`src/rtl/reg_bank_master.sv`:
```
// Register-bank bus initiator: one write plus up to three operand reads per operation.
// Optional feature: define REG_BYPASS_EN to serve same-register reads from the write data.
package reg_bank_pkg;
  typedef struct packed {
    logic [31:0] data;
    logic [2:0]  sel;
    logic        mode;
  } reg_in_bus_t;
endpackage

module reg_bank_master
  import reg_bank_pkg::*;
#(
  parameter int READ_LAT    = 1,
  parameter int WRITE_FIRST = 1
) (
  input  logic        clk,
  input  logic        reset,
  input  logic        op_valid,
  output logic        op_ready,
  input  logic        op_wr_en,
  input  logic [2:0]  op_wr_sel,
  input  logic [31:0] op_wr_data,
  input  logic [2:0]  op_rd_mask,
  input  logic [2:0]  op_sel_a,
  input  logic [2:0]  op_sel_b,
  input  logic [2:0]  op_sel_c,
  output logic        rsp_valid,
  input  logic        rsp_ready,
  output logic [31:0] rsp_a,
  output logic [31:0] rsp_b,
  output logic [31:0] rsp_c,
  output reg_in_bus_t bus_out,
  output logic        bus_oe,
  input  logic [31:0] bank_q
);

  typedef enum logic [2:0] {IDLE, WR, RD_A, RD_B, RD_C, RESP} state_t;

  state_t      state_q, state_d;
  logic [2:0]  cnt_q, cnt_d;
  logic        wr_en_q, wr_en_d;
  logic [2:0]  wr_sel_q, wr_sel_d;
  logic [31:0] wr_data_q, wr_data_d;
  logic [2:0]  mask_q, mask_d;
  logic [2:0]  byp_q, byp_d;
  logic [2:0]  sel_a_q, sel_a_d, sel_b_q, sel_b_d, sel_c_q, sel_c_d;
  logic [31:0] rsp_a_q, rsp_a_d, rsp_b_q, rsp_b_d, rsp_c_q, rsp_c_d;
  logic        hold_q, hold_d;
  logic [2:0]  byp;
  logic [2:0]  mask_eff;

  // First required slot strictly after 'cur' in the configured slot order.
  function automatic state_t next_slot(state_t cur, logic wr, logic [2:0] m);
    state_t nxt;
    nxt = RESP;
    if (WRITE_FIRST != 0) begin
      case (cur)
        IDLE:    nxt = wr ? WR : m[0] ? RD_A : m[1] ? RD_B : m[2] ? RD_C : RESP;
        WR:      nxt = m[0] ? RD_A : m[1] ? RD_B : m[2] ? RD_C : RESP;
        RD_A:    nxt = m[1] ? RD_B : m[2] ? RD_C : RESP;
        RD_B:    nxt = m[2] ? RD_C : RESP;
        default: nxt = RESP;
      endcase
    end else begin
      case (cur)
        IDLE:    nxt = m[0] ? RD_A : m[1] ? RD_B : m[2] ? RD_C : wr ? WR : RESP;
        RD_A:    nxt = m[1] ? RD_B : m[2] ? RD_C : wr ? WR : RESP;
        RD_B:    nxt = m[2] ? RD_C : wr ? WR : RESP;
        RD_C:    nxt = wr ? WR : RESP;
        default: nxt = RESP;
      endcase
    end
    return nxt;
  endfunction

  always_comb begin
    state_d   = state_q;
    cnt_d     = cnt_q;
    wr_en_d   = wr_en_q;
    wr_sel_d  = wr_sel_q;
    wr_data_d = wr_data_q;
    mask_d    = mask_q;
    byp_d     = byp_q;
    sel_a_d   = sel_a_q;
    sel_b_d   = sel_b_q;
    sel_c_d   = sel_c_q;
    rsp_a_d   = rsp_a_q;
    rsp_b_d   = rsp_b_q;
    rsp_c_d   = rsp_c_q;
    hold_d    = hold_q;
    op_ready  = 1'b0;
    rsp_valid = 1'b0;
    bus_out   = '0;
    bus_oe    = 1'b0;
    byp       = 3'b000;
`ifdef REG_BYPASS_EN
    if (WRITE_FIRST != 0 && op_wr_en) begin
      byp[0] = op_rd_mask[0] && (op_sel_a == op_wr_sel);
      byp[1] = op_rd_mask[1] && (op_sel_b == op_wr_sel);
      byp[2] = op_rd_mask[2] && (op_sel_c == op_wr_sel);
    end
`endif
    mask_eff = op_rd_mask & ~byp;

    case (state_q)
      IDLE: begin
        op_ready = 1'b1;
        if (op_valid) begin
          wr_en_d   = op_wr_en;
          wr_sel_d  = op_wr_sel;
          wr_data_d = op_wr_data;
          mask_d    = mask_eff;
          byp_d     = byp;
          sel_a_d   = op_sel_a;
          sel_b_d   = op_sel_b;
          sel_c_d   = op_sel_c;
          rsp_a_d   = '0;
          rsp_b_d   = '0;
          rsp_c_d   = '0;
          cnt_d     = '0;
          state_d   = next_slot(IDLE, op_wr_en, mask_eff);
          // An empty operation still takes one cycle before rsp_valid rises.
          hold_d    = !op_wr_en && (mask_eff == 3'b000);
        end
      end
      WR: begin
        bus_oe  = 1'b1;
        bus_out = '{data: wr_data_q, sel: wr_sel_q, mode: 1'b1};
        if (byp_q[0]) rsp_a_d = wr_data_q;
        if (byp_q[1]) rsp_b_d = wr_data_q;
        if (byp_q[2]) rsp_c_d = wr_data_q;
        cnt_d   = '0;
        state_d = next_slot(WR, wr_en_q, mask_q);
      end
      RD_A, RD_B, RD_C: begin
        bus_oe = 1'b1;
        case (state_q)
          RD_A:    bus_out.sel = sel_a_q;
          RD_B:    bus_out.sel = sel_b_q;
          default: bus_out.sel = sel_c_q;
        endcase
        if (cnt_q == 3'(READ_LAT)) begin
          case (state_q)
            RD_A:    rsp_a_d = bank_q;
            RD_B:    rsp_b_d = bank_q;
            default: rsp_c_d = bank_q;
          endcase
          cnt_d   = '0;
          state_d = next_slot(state_q, wr_en_q, mask_q);
        end else begin
          cnt_d = cnt_q + 3'd1;
        end
      end
      RESP: begin
        if (hold_q) begin
          hold_d = 1'b0;
        end else begin
          rsp_valid = 1'b1;
          if (rsp_ready) state_d = IDLE;
        end
      end
      default: state_d = IDLE;
    endcase
  end

  always_ff @(posedge clk) begin
    if (reset) begin
      state_q   <= IDLE;
      cnt_q     <= '0;
      wr_en_q   <= 1'b0;
      wr_sel_q  <= '0;
      wr_data_q <= '0;
      mask_q    <= '0;
      byp_q     <= '0;
      sel_a_q   <= '0;
      sel_b_q   <= '0;
      sel_c_q   <= '0;
      rsp_a_q   <= '0;
      rsp_b_q   <= '0;
      rsp_c_q   <= '0;
      hold_q    <= 1'b0;
    end else begin
      state_q   <= state_d;
      cnt_q     <= cnt_d;
      wr_en_q   <= wr_en_d;
      wr_sel_q  <= wr_sel_d;
      wr_data_q <= wr_data_d;
      mask_q    <= mask_d;
      byp_q     <= byp_d;
      sel_a_q   <= sel_a_d;
      sel_b_q   <= sel_b_d;
      sel_c_q   <= sel_c_d;
      rsp_a_q   <= rsp_a_d;
      rsp_b_q   <= rsp_b_d;
      rsp_c_q   <= rsp_c_d;
      hold_q    <= hold_d;
    end
  end

  assign rsp_a = rsp_a_q;
  assign rsp_b = rsp_b_q;
  assign rsp_c = rsp_c_q;

endmodule

```
`config.mk`:
```
export PLATFORM = ihp-sg13g2
export DESIGN_NAME = reg_bank_master
export DESIGN_NICKNAME = d
export VERILOG_FILES = /design/src/rtl/reg_bank_master.sv
export SDC_FILE = /design/constraint.sdc
export NUM_CORES = 1
export LEC_CHECK = 0
export BUFFER_PORTS_ARGS = -buffer_cell sg13g2_buf_4
export CORE_MARGIN = 20
export CORE_UTILIZATION = 33
export CTS_BUF_LIST = sg13g2_buf_8
export DETAILED_ROUTE_END_ITERATION = 6
export PLACE_DENSITY_LB_ADDON = 0.08
export SLEW_MARGIN = 0
export SYNTH_ARGS = -nofsm -noshare
export SYNTH_HDL_FRONTEND = slang
export SYNTH_SLANG_ARGS = --single-unit
```
`constraint.sdc`:
```
create_clock -name clk -period 0.9 [get_ports clk]
set_input_delay 0.045 -clock clk [delete_from_list [all_inputs] [get_ports clk]]
set_output_delay 0.045 -clock clk [all_outputs]
set_load 0.1 [all_outputs]
```
==> flow_metrics.tcl, run 1 <==
set metrics [dict create \
    drt_wl_total_mm 36.6 \
    io_pins 219 \
    p_per_area_nw_per_um2 1410 \
    synth.mux.area_fraction_pct 0.417 \
    grt_first_pass_wirelength_mm 55.7 \
    setup_viol 189 \
    synth.cell_area_um2 13100 \
    cts_num_sinks 150 \
    ys_ff_latch 150 \
    rr_endpoint "rsp_c[19]" \
    synth.distinct_cells 31 \
    cts_tree "done" \
    dr_total_vias 7146 \
    endpoint_kind "primary output" \
    core_region_area_um2 38300 \
    die_y_um 239 \
    reg2reg_slack_ns -0.29 \
    path_class "reg -> out" \
    relSlewSlack_pct 91.2 \
    nets 1499 \
    synth_area_leaders "dfrbpq_1, nand2_1, a21oi_1" \
    period_minus_slack_ns 1.25 \
    grt_pass1_vias 7863 \
    synth_comb_area_leader "simple AND/OR/NAND/NOR gates" \
    hold_depth 3 \
    slew_violations 0 \
    holdPathEnd "rsp_b[4]" \
    r2r_start "state_q[0]" \
    peakVddDrop_mv 69.0 \
    synth-simple-area-share_pct 23.6 \
    crit_arrival_ns 1.20 \
    grt_setup_unrepaired "yes" \
    min_path_type "in -> reg" \
    drv_fanout 1 \
    taps 0 \
    dpl.hpwl_mm 27.8 \
    firstDrtPassIters 4 \
    port_buffers 218 \
    violations "max-fanout violations, negative setup slack" \
    cp-start-kind "flip-flop" \
    synth_top_area_cell "dfrbpq_1" \
    layout_setup_ws_ns -0.348 \
    worst_pin_slew_ns 0.222 \
    drtAntennaViolNets 0 \
    utilization_pct 62.6 \
    dp_cells 1244 \
    post_drt_wl_per_cell_um 25.7 \
    power_leakage_uw 1.15 \
    synth-xor-area-share_pct 0.333 \
    grt_usage_pct 8.44 \
    drt_iter0_markers 260 \
    vias_per_cell 5.02 \
    ys_warn_count 1 \
    ctsHtreeMaxLevel 5 \
    place_congestion 0.544 \
    syn_to_final_growth_pct 83.8 \
    hold_violations 0 \
    dieArea_um2 57100 \
    synth_compound_area_share_pct 12.5 \
    antenna_found_initial 0 \
    grt_start_max_net_pins 17 \
    critPathRequiredTime_ns 0.85 \
    crit_fanout 4 \
    clk_path_buf_depth 3 \
    skew_ns 0.00569 \
    route.detailed.drc 0 \
    overflow 0 \
    max_freq_ghz 0.801 \
    syn_area_per_cell_um2 16.6 \
    fin_cells 1423 \
    synth-main-ff-cell "dfrbpq_1" \
    drive_above_1_share_pct 44.1 \
    status "finished, violations left" \
    hp-start "reset" \
    seq_area_frac_synth_pct 56.3 \
    fp.dieW_um 239 \
    clk_pin_slew_ns 0.03 \
    yosys.area.top_type_share_pct 56.3 \
    reg2reg_depth 11 \
    cts_inserted_buffers 49 \
    period_share_pct 139 \
    insertion_delay_ns 0.30 \
    start_util_pct 34.1 \
    cap_violations 0 \
    cts-root-buf "buf_8" \
    antennaDiodeCount 0 \
    num_rows 51 \
    syn_inst 786 \
]
critical path, stage by stage (launching register included):
cell and delay, ns:
dfrbpq_2 0.20, buf_2 0.09, buf_2 0.08, buf_8 0.08
nor2_2 0.09, nand2_2 0.09, buf_8 0.11, inv_16 0.03
buf_16 0.06, buf_16 0.08
state kept, by name, summed over array words and instances, names as in the netlist:
signal,count
rsp_a,32
rsp_b,32
mask_q,3
rsp_c,32
sel_c_q,3
wr_data_q,32
state_q,3
hold_q,1
sel_b_q,3
sel_a_q,3
wr_sel_q,3
cnt_q,3
through the flow:
step | total power, µW | setup WS, ns | hold WS, ns | instance area [µm²] | setup TNS (ns)
after floorplan | 19800 | -0.403 | 0.144 | 15000 | -13.85
after global placement | 23200 | -0.233 | 0.213 | 18700 | -32.29
after detailed placement | 23200 | -0.263 | 0.216 | 18700 | -34.28
after CTS | 33200 | -0.369 | 0.00606 | 23500 | -49.68
after global routing | 35300 | -0.427 | 0.00425 | 24000 | -58.84
final | 33900 | -0.348 | 0.0168 | 24000 | -43.70
cell usage in the layout (no fill, tap or decap), types with 12 or more instances in the layout:
cell type and count:
a21oi_1 115, buf_8 140, nand4_1 27, a21oi_2 38
nand3_1 56, tiehi 150, inv_1 14, buf_2 33
buf_16 36, and2_2 33, buf_4 188, dfrbpq_1 146
nand2_1 70, dlygate4sd3_1 78, or2_1 12, buf_1 77
nand2_2 137
per-layer routing:
metal | global-route usage (%) | vias to the layer above | wire, µm
Metal5 | 0 | - | 0
Metal3 | 14.2 | 39 | 16600
Metal1 | - | 3914 | -
Metal2 | 20.2 | 3193 | 19800
Metal4 | 0 | 0 | 206
synth_stat cells, types with 2 or more instances:
cell      instances
nand2_1         207
a21oi_1         151
dfrbpq_1        150
nand3_1          56
and2_1           33
buf_1            31
nand4_1          27
buf_4            20
buf_2            14
or2_1            12
nand2b_1         11
o21ai_1          11
buf_8             9
inv_1             7
nor2_1            7
nor2b_1           6
a22oi_1           5
nor3_1            5
a21o_1            3
a221oi_1          3
mux2_1            3
xnor2_1           3
a21oi_2           2
nor2_2            2
nor4_1            2
layout make-up:
type	instances	area, µm²
fillers	1919	14300
repair buffers	503	8640
flip-flops and latches	150	7360
multi-input cells	554	5630
clock buffers	49	1160
tie cells	150	1090
inverters	7	74.4
clock inverters	10	54.4
what timing repair did:
item	in CTS	in global routing
setup buffers	36	16
resized for setup	279	57
pin swaps	110	63
hold buffers	77	1
endpoints found under the setup margin	189	189
endpoints found under the hold margin	130	3
logic make-up (layout without fill, tap and decap cells):
group                     count (synthesis)  after routing
buffers and inverters                    81            569
other                                     1            150
DFF                                     150            150
and+or+nand+nor                         373            373
muxes                                     3              3
xor gates and xnor gates                  3              3
AOI/OAI and AO/OA                       175            175
worst max path at each step:
stage                     cells after the start          end  startpoint
after floorplan                               5   bus_out[1]  state_q[0]
after global placement                        7    rsp_c[23]  state_q[1]
after detailed placement                      7    rsp_c[27]  state_q[1]
after CTS                                     6  bus_out[34]  state_q[2]
after global routing                          7       bus_oe  state_q[0]
final                                         9     op_ready  state_q[0]
power by group:
group / total, µW / switching, µW / internal, µW
registers: 11300 / 530 / 10800
logic: 16500 / 8440 / 8030
clock network: 6160 / 2150 / 4010
total: 33900 / 11100 / 22800
(Power assumes the default switching activity.)
==> inputs of run 2 (changes only) <==
CTS_BUF_LIST = unset   (was sg13g2_buf_8)
==> flow_metrics.tcl, run 2 (synthesis results as in run 1) <==
set metrics [dict create \
    status "finished, violations left" \
    violations "max-fanout violations, negative setup slack" \
    dpl.hpwl_mm 27.8 \
    antenna_found_initial 0 \
    num_rows 51 \
    max_freq_ghz 0.764 \
    place_congestion 0.544 \
    holdPathEnd "state_q[2]" \
    antennaDiodeCount 0 \
    die_y_um 239 \
    cp-start-kind "flip-flop" \
    syn_to_final_growth_pct 75.8 \
    crit_buf_inv 2 \
    power_leakage_uw 1.18 \
    p_per_area_nw_per_um2 1430 \
    reg2reg_depth 11 \
    drt_wl_total_mm 35.2 \
    hold_depth 4 \
    slew_violations 0 \
    clk_path_buf_depth 3 \
    grt_usage_pct 8.25 \
    layout_setup_ws_ns -0.410 \
    grt_pass1_vias 7755 \
    period_share_pct 146 \
    grt_start_max_net_pins 17 \
    rr_endpoint "rsp_c[19]" \
    insertion_delay_ns 0.38 \
    min_path_type "in -> reg" \
    relSlewSlack_pct 90.8 \
    peakVddDrop_mv 36.3 \
    setup_viol 189 \
    vias_per_cell 4.94 \
    grt_setup_unrepaired "yes" \
    final_cell_mix "buf_4, tiehi, a21oi_1, dfrbpq_1, nand2_1" \
    path_class "reg -> out" \
    port_buffers 218 \
    drv_fanout 1 \
    drt_iter0_markers 219 \
    crit_fanout 5 \
    start_util_pct 34.1 \
    cts_tree "done" \
    r2r_start "state_q[0]" \
    critPathRequiredTime_ns 0.85 \
    firstDrtPassIters 4 \
    drtAntennaViolNets 0 \
    skew_ns 0.0142 \
    nets 1496 \
    hp-start "op_valid" \
    fin_cells 1420 \
    core_region_area_um2 38300 \
    post_drt_wl_per_cell_um 24.8 \
    drive_above_1_share_pct 35.2 \
    crit_start "state_q[0]" \
    route.detailed.drc 0 \
    crit_arrival_ns 1.26 \
    grt_first_pass_wirelength_mm 54.4 \
    mostFrequentLayoutCell "buf_4" \
    cts_inserted_buffers 49 \
    fp.dieW_um 239 \
    utilization_pct 59.9 \
    dieArea_um2 57100 \
    cts-root-buf "buf_8" \
    hold_violations 0 \
    endpoint_kind "primary output" \
    reg2reg_slack_ns -0.27 \
    ctsHtreeMaxLevel 5 \
    cts_num_sinks 150 \
    overflow 0 \
    period_minus_slack_ns 1.31 \
    io_pins 219 \
    dr_total_vias 7017 \
    cpLargestDelayFamily "buffers and inverters" \
    worst_pin_slew_ns 0.230 \
    cp_slowest_cell "o21ai_1" \
    dp_cells 1244 \
    cap_violations 0 \
    cpPeakStageDelay_ns 0.21 \
    critical_path.cell_chain "buf_2 -> mux2_1 -> a22oi_1 -> o21ai_1 -> buf_8" \
    taps 0 \
    clk_pin_slew_ns 0.02 \
]
==> run 2: cell count changes in the layout (fill, tap and decap cells not counted), sizes merged <==
cell / previous run / this run
dlygate4sd3: 78 / 81
buf: 474 / 468
==> run 2: cell type report <==
class                           count  area (µm²)
Clock inverter                     10        54.4
Tie cell                          150        1090
Sequential cell                   150        7360
Inverter                            7        74.4
Timing Repair Buffer              500        7710
Clock buffer                       49        1500
Fill cell                        2024       15300
Multi-Input combinational cell    554        5170
==> run 2: worst reg2reg max path, delay by kind of cell (launching register included) <==
| kind | cells | stage delay, ns |
|---|---|---|
| buffers and inverters | 7 | 0.60 |
| AND/OR/NAND/NOR | 3 | 0.18 |
| AO/OA/AOI/OAI | 1 | 0.07 |
| flip-flops | 1 | 0.21 |
==> run 2: through the flow <==
step	hold slack, ns	setup TNS (ns)	setup slack (ns)	power (µW)	cell area [µm²]
after global routing	0.0442	-58.17	-0.478	34300	23000
after CTS	0.0512	-44.48	-0.430	33000	22800
after detailed placement	0.216	-34.28	-0.263	23200	18700
after floorplan	0.144	-13.85	-0.403	19800	15000
after global placement	0.213	-32.29	-0.233	23200	18700
final	0.0615	-42.28	-0.410	32900	23000
==> run 2: worst max path at each step <==
stage | end | slack, ns | depth (start not counted)
floorplan | bus_out[1] | -0.40 | 5
global placement | rsp_c[23] | -0.23 | 7
detailed placement | rsp_c[27] | -0.26 | 7
CTS | bus_out[2] | -0.43 | 6
global route | bus_out[3] | -0.48 | 5
finish | bus_out[2] | -0.41 | 5
==> run 2: what timing repair did <==
action                     in CTS  in global routing
setup endpoints to repair     189                192
setup buffers                  28                  9
cloned                          0                  0
hold endpoints to repair      146                  0
pin swaps                      24                 16
gates resized for setup       125                 11
hold buffers                   81                  0
==> run 2: power breakdown <==
| group | switching, µW | total (µW) | internal, µW |
|---|---|---|---|
| combinational | 7800 | 14000 | 6160 |
| sequential | 466 | 11200 | 10800 |
| clock | 2360 | 7660 | 5300 |
==> run 2: metal layers <==
layer   routed length (µm)  up-vias  part of all wire (%)  track usage, %
Metal1                   -     3905                     -               -
Metal4                 188        0                  0.53               0
Metal2               18800     3076                    53            19.7
Metal5                   0        -                     0               0
Metal3               16200       36                    46            13.8
==> inputs of run 3 (changes only) <==
ABC_AREA = 1   (was unset)
==> flow_metrics.tcl, run 3 <==
set metrics [dict create \
    post-synth-top-count-cell "nor2_1" \
    drtAntennaViolNets 0 \
    wl_metal2_mm 19.4 \
    grt_first_pass_wirelength_mm 55.0 \
    crit_buf_inv 6 \
    ctsHtreeMaxLevel 5 \
    drive_above_1_share_pct 39.6 \
    vias_per_cell 4.69 \
    critical_path.cell_chain "buf_8 -> buf_8 -> nor3_2 -> inv_4 -> buf_8 -> buf_16 -> nor2_2 -> buf_8" \
    dp_cells 1344 \
    endpoint_kind "primary output" \
    grt_start_max_net_pins 17 \
    start_util_pct 34.0 \
    grt_setup_unrepaired "yes" \
    synth_top_area_cell "dfrbpq_1" \
    insertion_delay_ns 0.37 \
    path_class "reg -> out" \
    dr_total_vias 7167 \
    peakVddDrop_mv 38.9 \
    use_metal4_pct 0.0214 \
    grt_pass1_vias 7941 \
    drt_wl_total_mm 36.4 \
    critPathRequiredTime_ns 0.85 \
    ys_top_cells_by_count "nor2_1, dfrbpq_1, nand2_1, nand2b_1, nor2_2" \
    crit_arrival_ns 1.33 \
    layout_setup_ws_ns -0.480 \
    nFillCells 2186 \
    dieArea_um2 60700 \
    ys_ff_latch 150 \
    mostFrequentLayoutCell "buf_4" \
    antenna_found_initial 0 \
    firstDrtPassIters 4 \
    status "finished, violations left" \
    worst_pin_slew_ns 0.268 \
    critPathMostFrequentCell "buf_8" \
    grt_usage_pct 7.87 \
    violations "max-fanout violations, negative setup slack" \
    synth.cell_area_um2 14000 \
    cts_tree "done" \
    clk_pin_slew_ns 0.03 \
    power_leakage_uw 1.29 \
    regArea_um2 7350 \
    fp.dieW_um 246 \
    syn_to_final_growth_pct 76.0 \
    port_buffers 218 \
    syn_inst 868 \
    hold_violations 0 \
    post_drt_wl_per_cell_um 23.8 \
    use_metal3_pct 13.3 \
    synth-main-ff-cell "dfrbpq_1" \
    antennaDiodeCount 0 \
    p_per_area_nw_per_um2 1720 \
    grt_util_metal2_pct 18.8 \
    cap_violations 0 \
    ys_warn_count 1 \
    min_path_type "in -> reg" \
    cts_num_sinks 150 \
    num_rows 53 \
    synth_area_leaders "dfrbpq_1, nor2_1, nor2_2" \
    cpLargestDelayFamily "buffers and inverters" \
    yosys.area.top_type_share_pct 52.3 \
    taps 0 \
    cp-start-kind "flip-flop" \
    setup_tns_ns -60.95 \
    cts_inserted_buffers 49 \
    grt_busiest_layer "Metal2" \
    seq_area_frac_synth_pct 52.3 \
    final_cell_mix "buf_4, tiehi, dfrbpq_1, buf_8, nor2_2" \
    period_minus_slack_ns 1.38 \
    clk_path_buf_depth 3 \
    drv_fanout 1 \
    crit_fanout 8 \
    io_pins 219 \
    cp_slowest_cell "dfrbpq_2" \
    synth.distinct_cells 29 \
    max_freq_ghz 0.725 \
    syn_area_per_cell_um2 16.2 \
    cpPeakStageDelay_ns 0.21 \
    nets 1604 \
    wl_metal3_mm 16.7 \
    die_y_um 246 \
    route.detailed.drc 0 \
    place_congestion 0.569 \
    dpl.hpwl_mm 26.9 \
    skew_ns 0.00611 \
    period_share_pct 153 \
    cts-root-buf "buf_8" \
    drt_iter0_markers 295 \
    multiInputGateArea_um2 5700 \
    overflow 0 \
    wl_metal4_um 241 \
    relSlewSlack_pct 89.3 \
    fin_cells 1528 \
    slew_violations 0 \
    setup_viol 189 \
    core_region_area_um2 41300 \
]
run 3: cell types whose count changed after synthesis, sizes merged, moves of 16 or more:
cell    change
and2       -33
a21oi      -98
nand2     -108
nor2b      +26
o21ai      +44
buf        -16
nor3       +30
nand4      -18
nor2      +213
nand3      -47
inv        +60
nand2b     +55
run 3: worst paths after layout:
path / start / to / slack [ns] / cells past startpoint
worst max-delay path: state_q[2] / bus_out[24] / -0.48 / 8
worst min-delay path: rsp_ready / state_q[0] / 0.07 / 6
worst max register to register: state_q[2] / wr_data_q[4] / -0.37 / 13
worst min register to register: wr_sel_q[0] / wr_sel_q[0] / 0.29 / 2
run 3: timing repair:
action                                  4_1_cts  5_1_grt
pin swaps                                    46       25
hold endpoints to repair                    130        0
endpoints found under the setup margin      189      189
setup buffers                                49       19
resized for setup                           176       64
hold buffers                                 81        0
run 3: worst min-delay path, stage by stage:
cell and delay, ns:
buf_4 0.06, inv_1 0.03, o21ai_1 0.09, nand2_2 0.07, nor2_1 0.04, nor2_1 0.04
run 3: cells by family (layout without fill, tap and decap cells):
family                    after synthesis  in the layout  share of synthesized area [%]
other                                   1            150                         0.0517
xor gates and xnor gates                2              2                          0.207
DFF                                   150            150                           52.3
AOI/OAI and AO/OA                     113            113                           7.40
and+or+nand+nor                       477            477                           30.3
buffers and inverters                 125            636                           9.74
run 3: layout make-up:
class | instances | share of cell area (%)
clock buffer | 49 | 6.09
inverter | 67 | 1.84
multi-input combinational | 592 | 23.1
sequential | 150 | 29.8
clock inverter | 10 | 0.220
tie | 150 | 4.41
timing repair buffer | 510 | 34.6
run 3: power by group:
| part | internal [µW] | total (µW) | switching (µW) |
|---|---|---|---|
| Clock | 5300 | 7710 | 2410 |
| Sequential | 11900 | 12600 | 695 |
| Combinational | 10100 | 22200 | 12200 |
run 3: per-stage QoR:
stage	util, %	power, µW	instance area (µm²)	hold WS (ns)	worst slack (ns)
floorplan	-	26200	15600	0.144	-0.998
global placement	47.5	30600	19600	0.211	-0.275
global route	59.9	44700	24700	0.0864	-0.559
CTS	58.9	42000	24300	0.0873	-0.488
finish	59.9	42500	24700	0.0729	-0.480
detailed placement	47.5	30700	19600	0.212	-0.285
run 3: metal layers:
layer | up-vias | share of wire, %
Metal1 | 4015 | -
Metal2 | 3118 | 53
Metal3 | 34 | 46
Metal4 | 0 | 0.66
Metal5 | - | 0
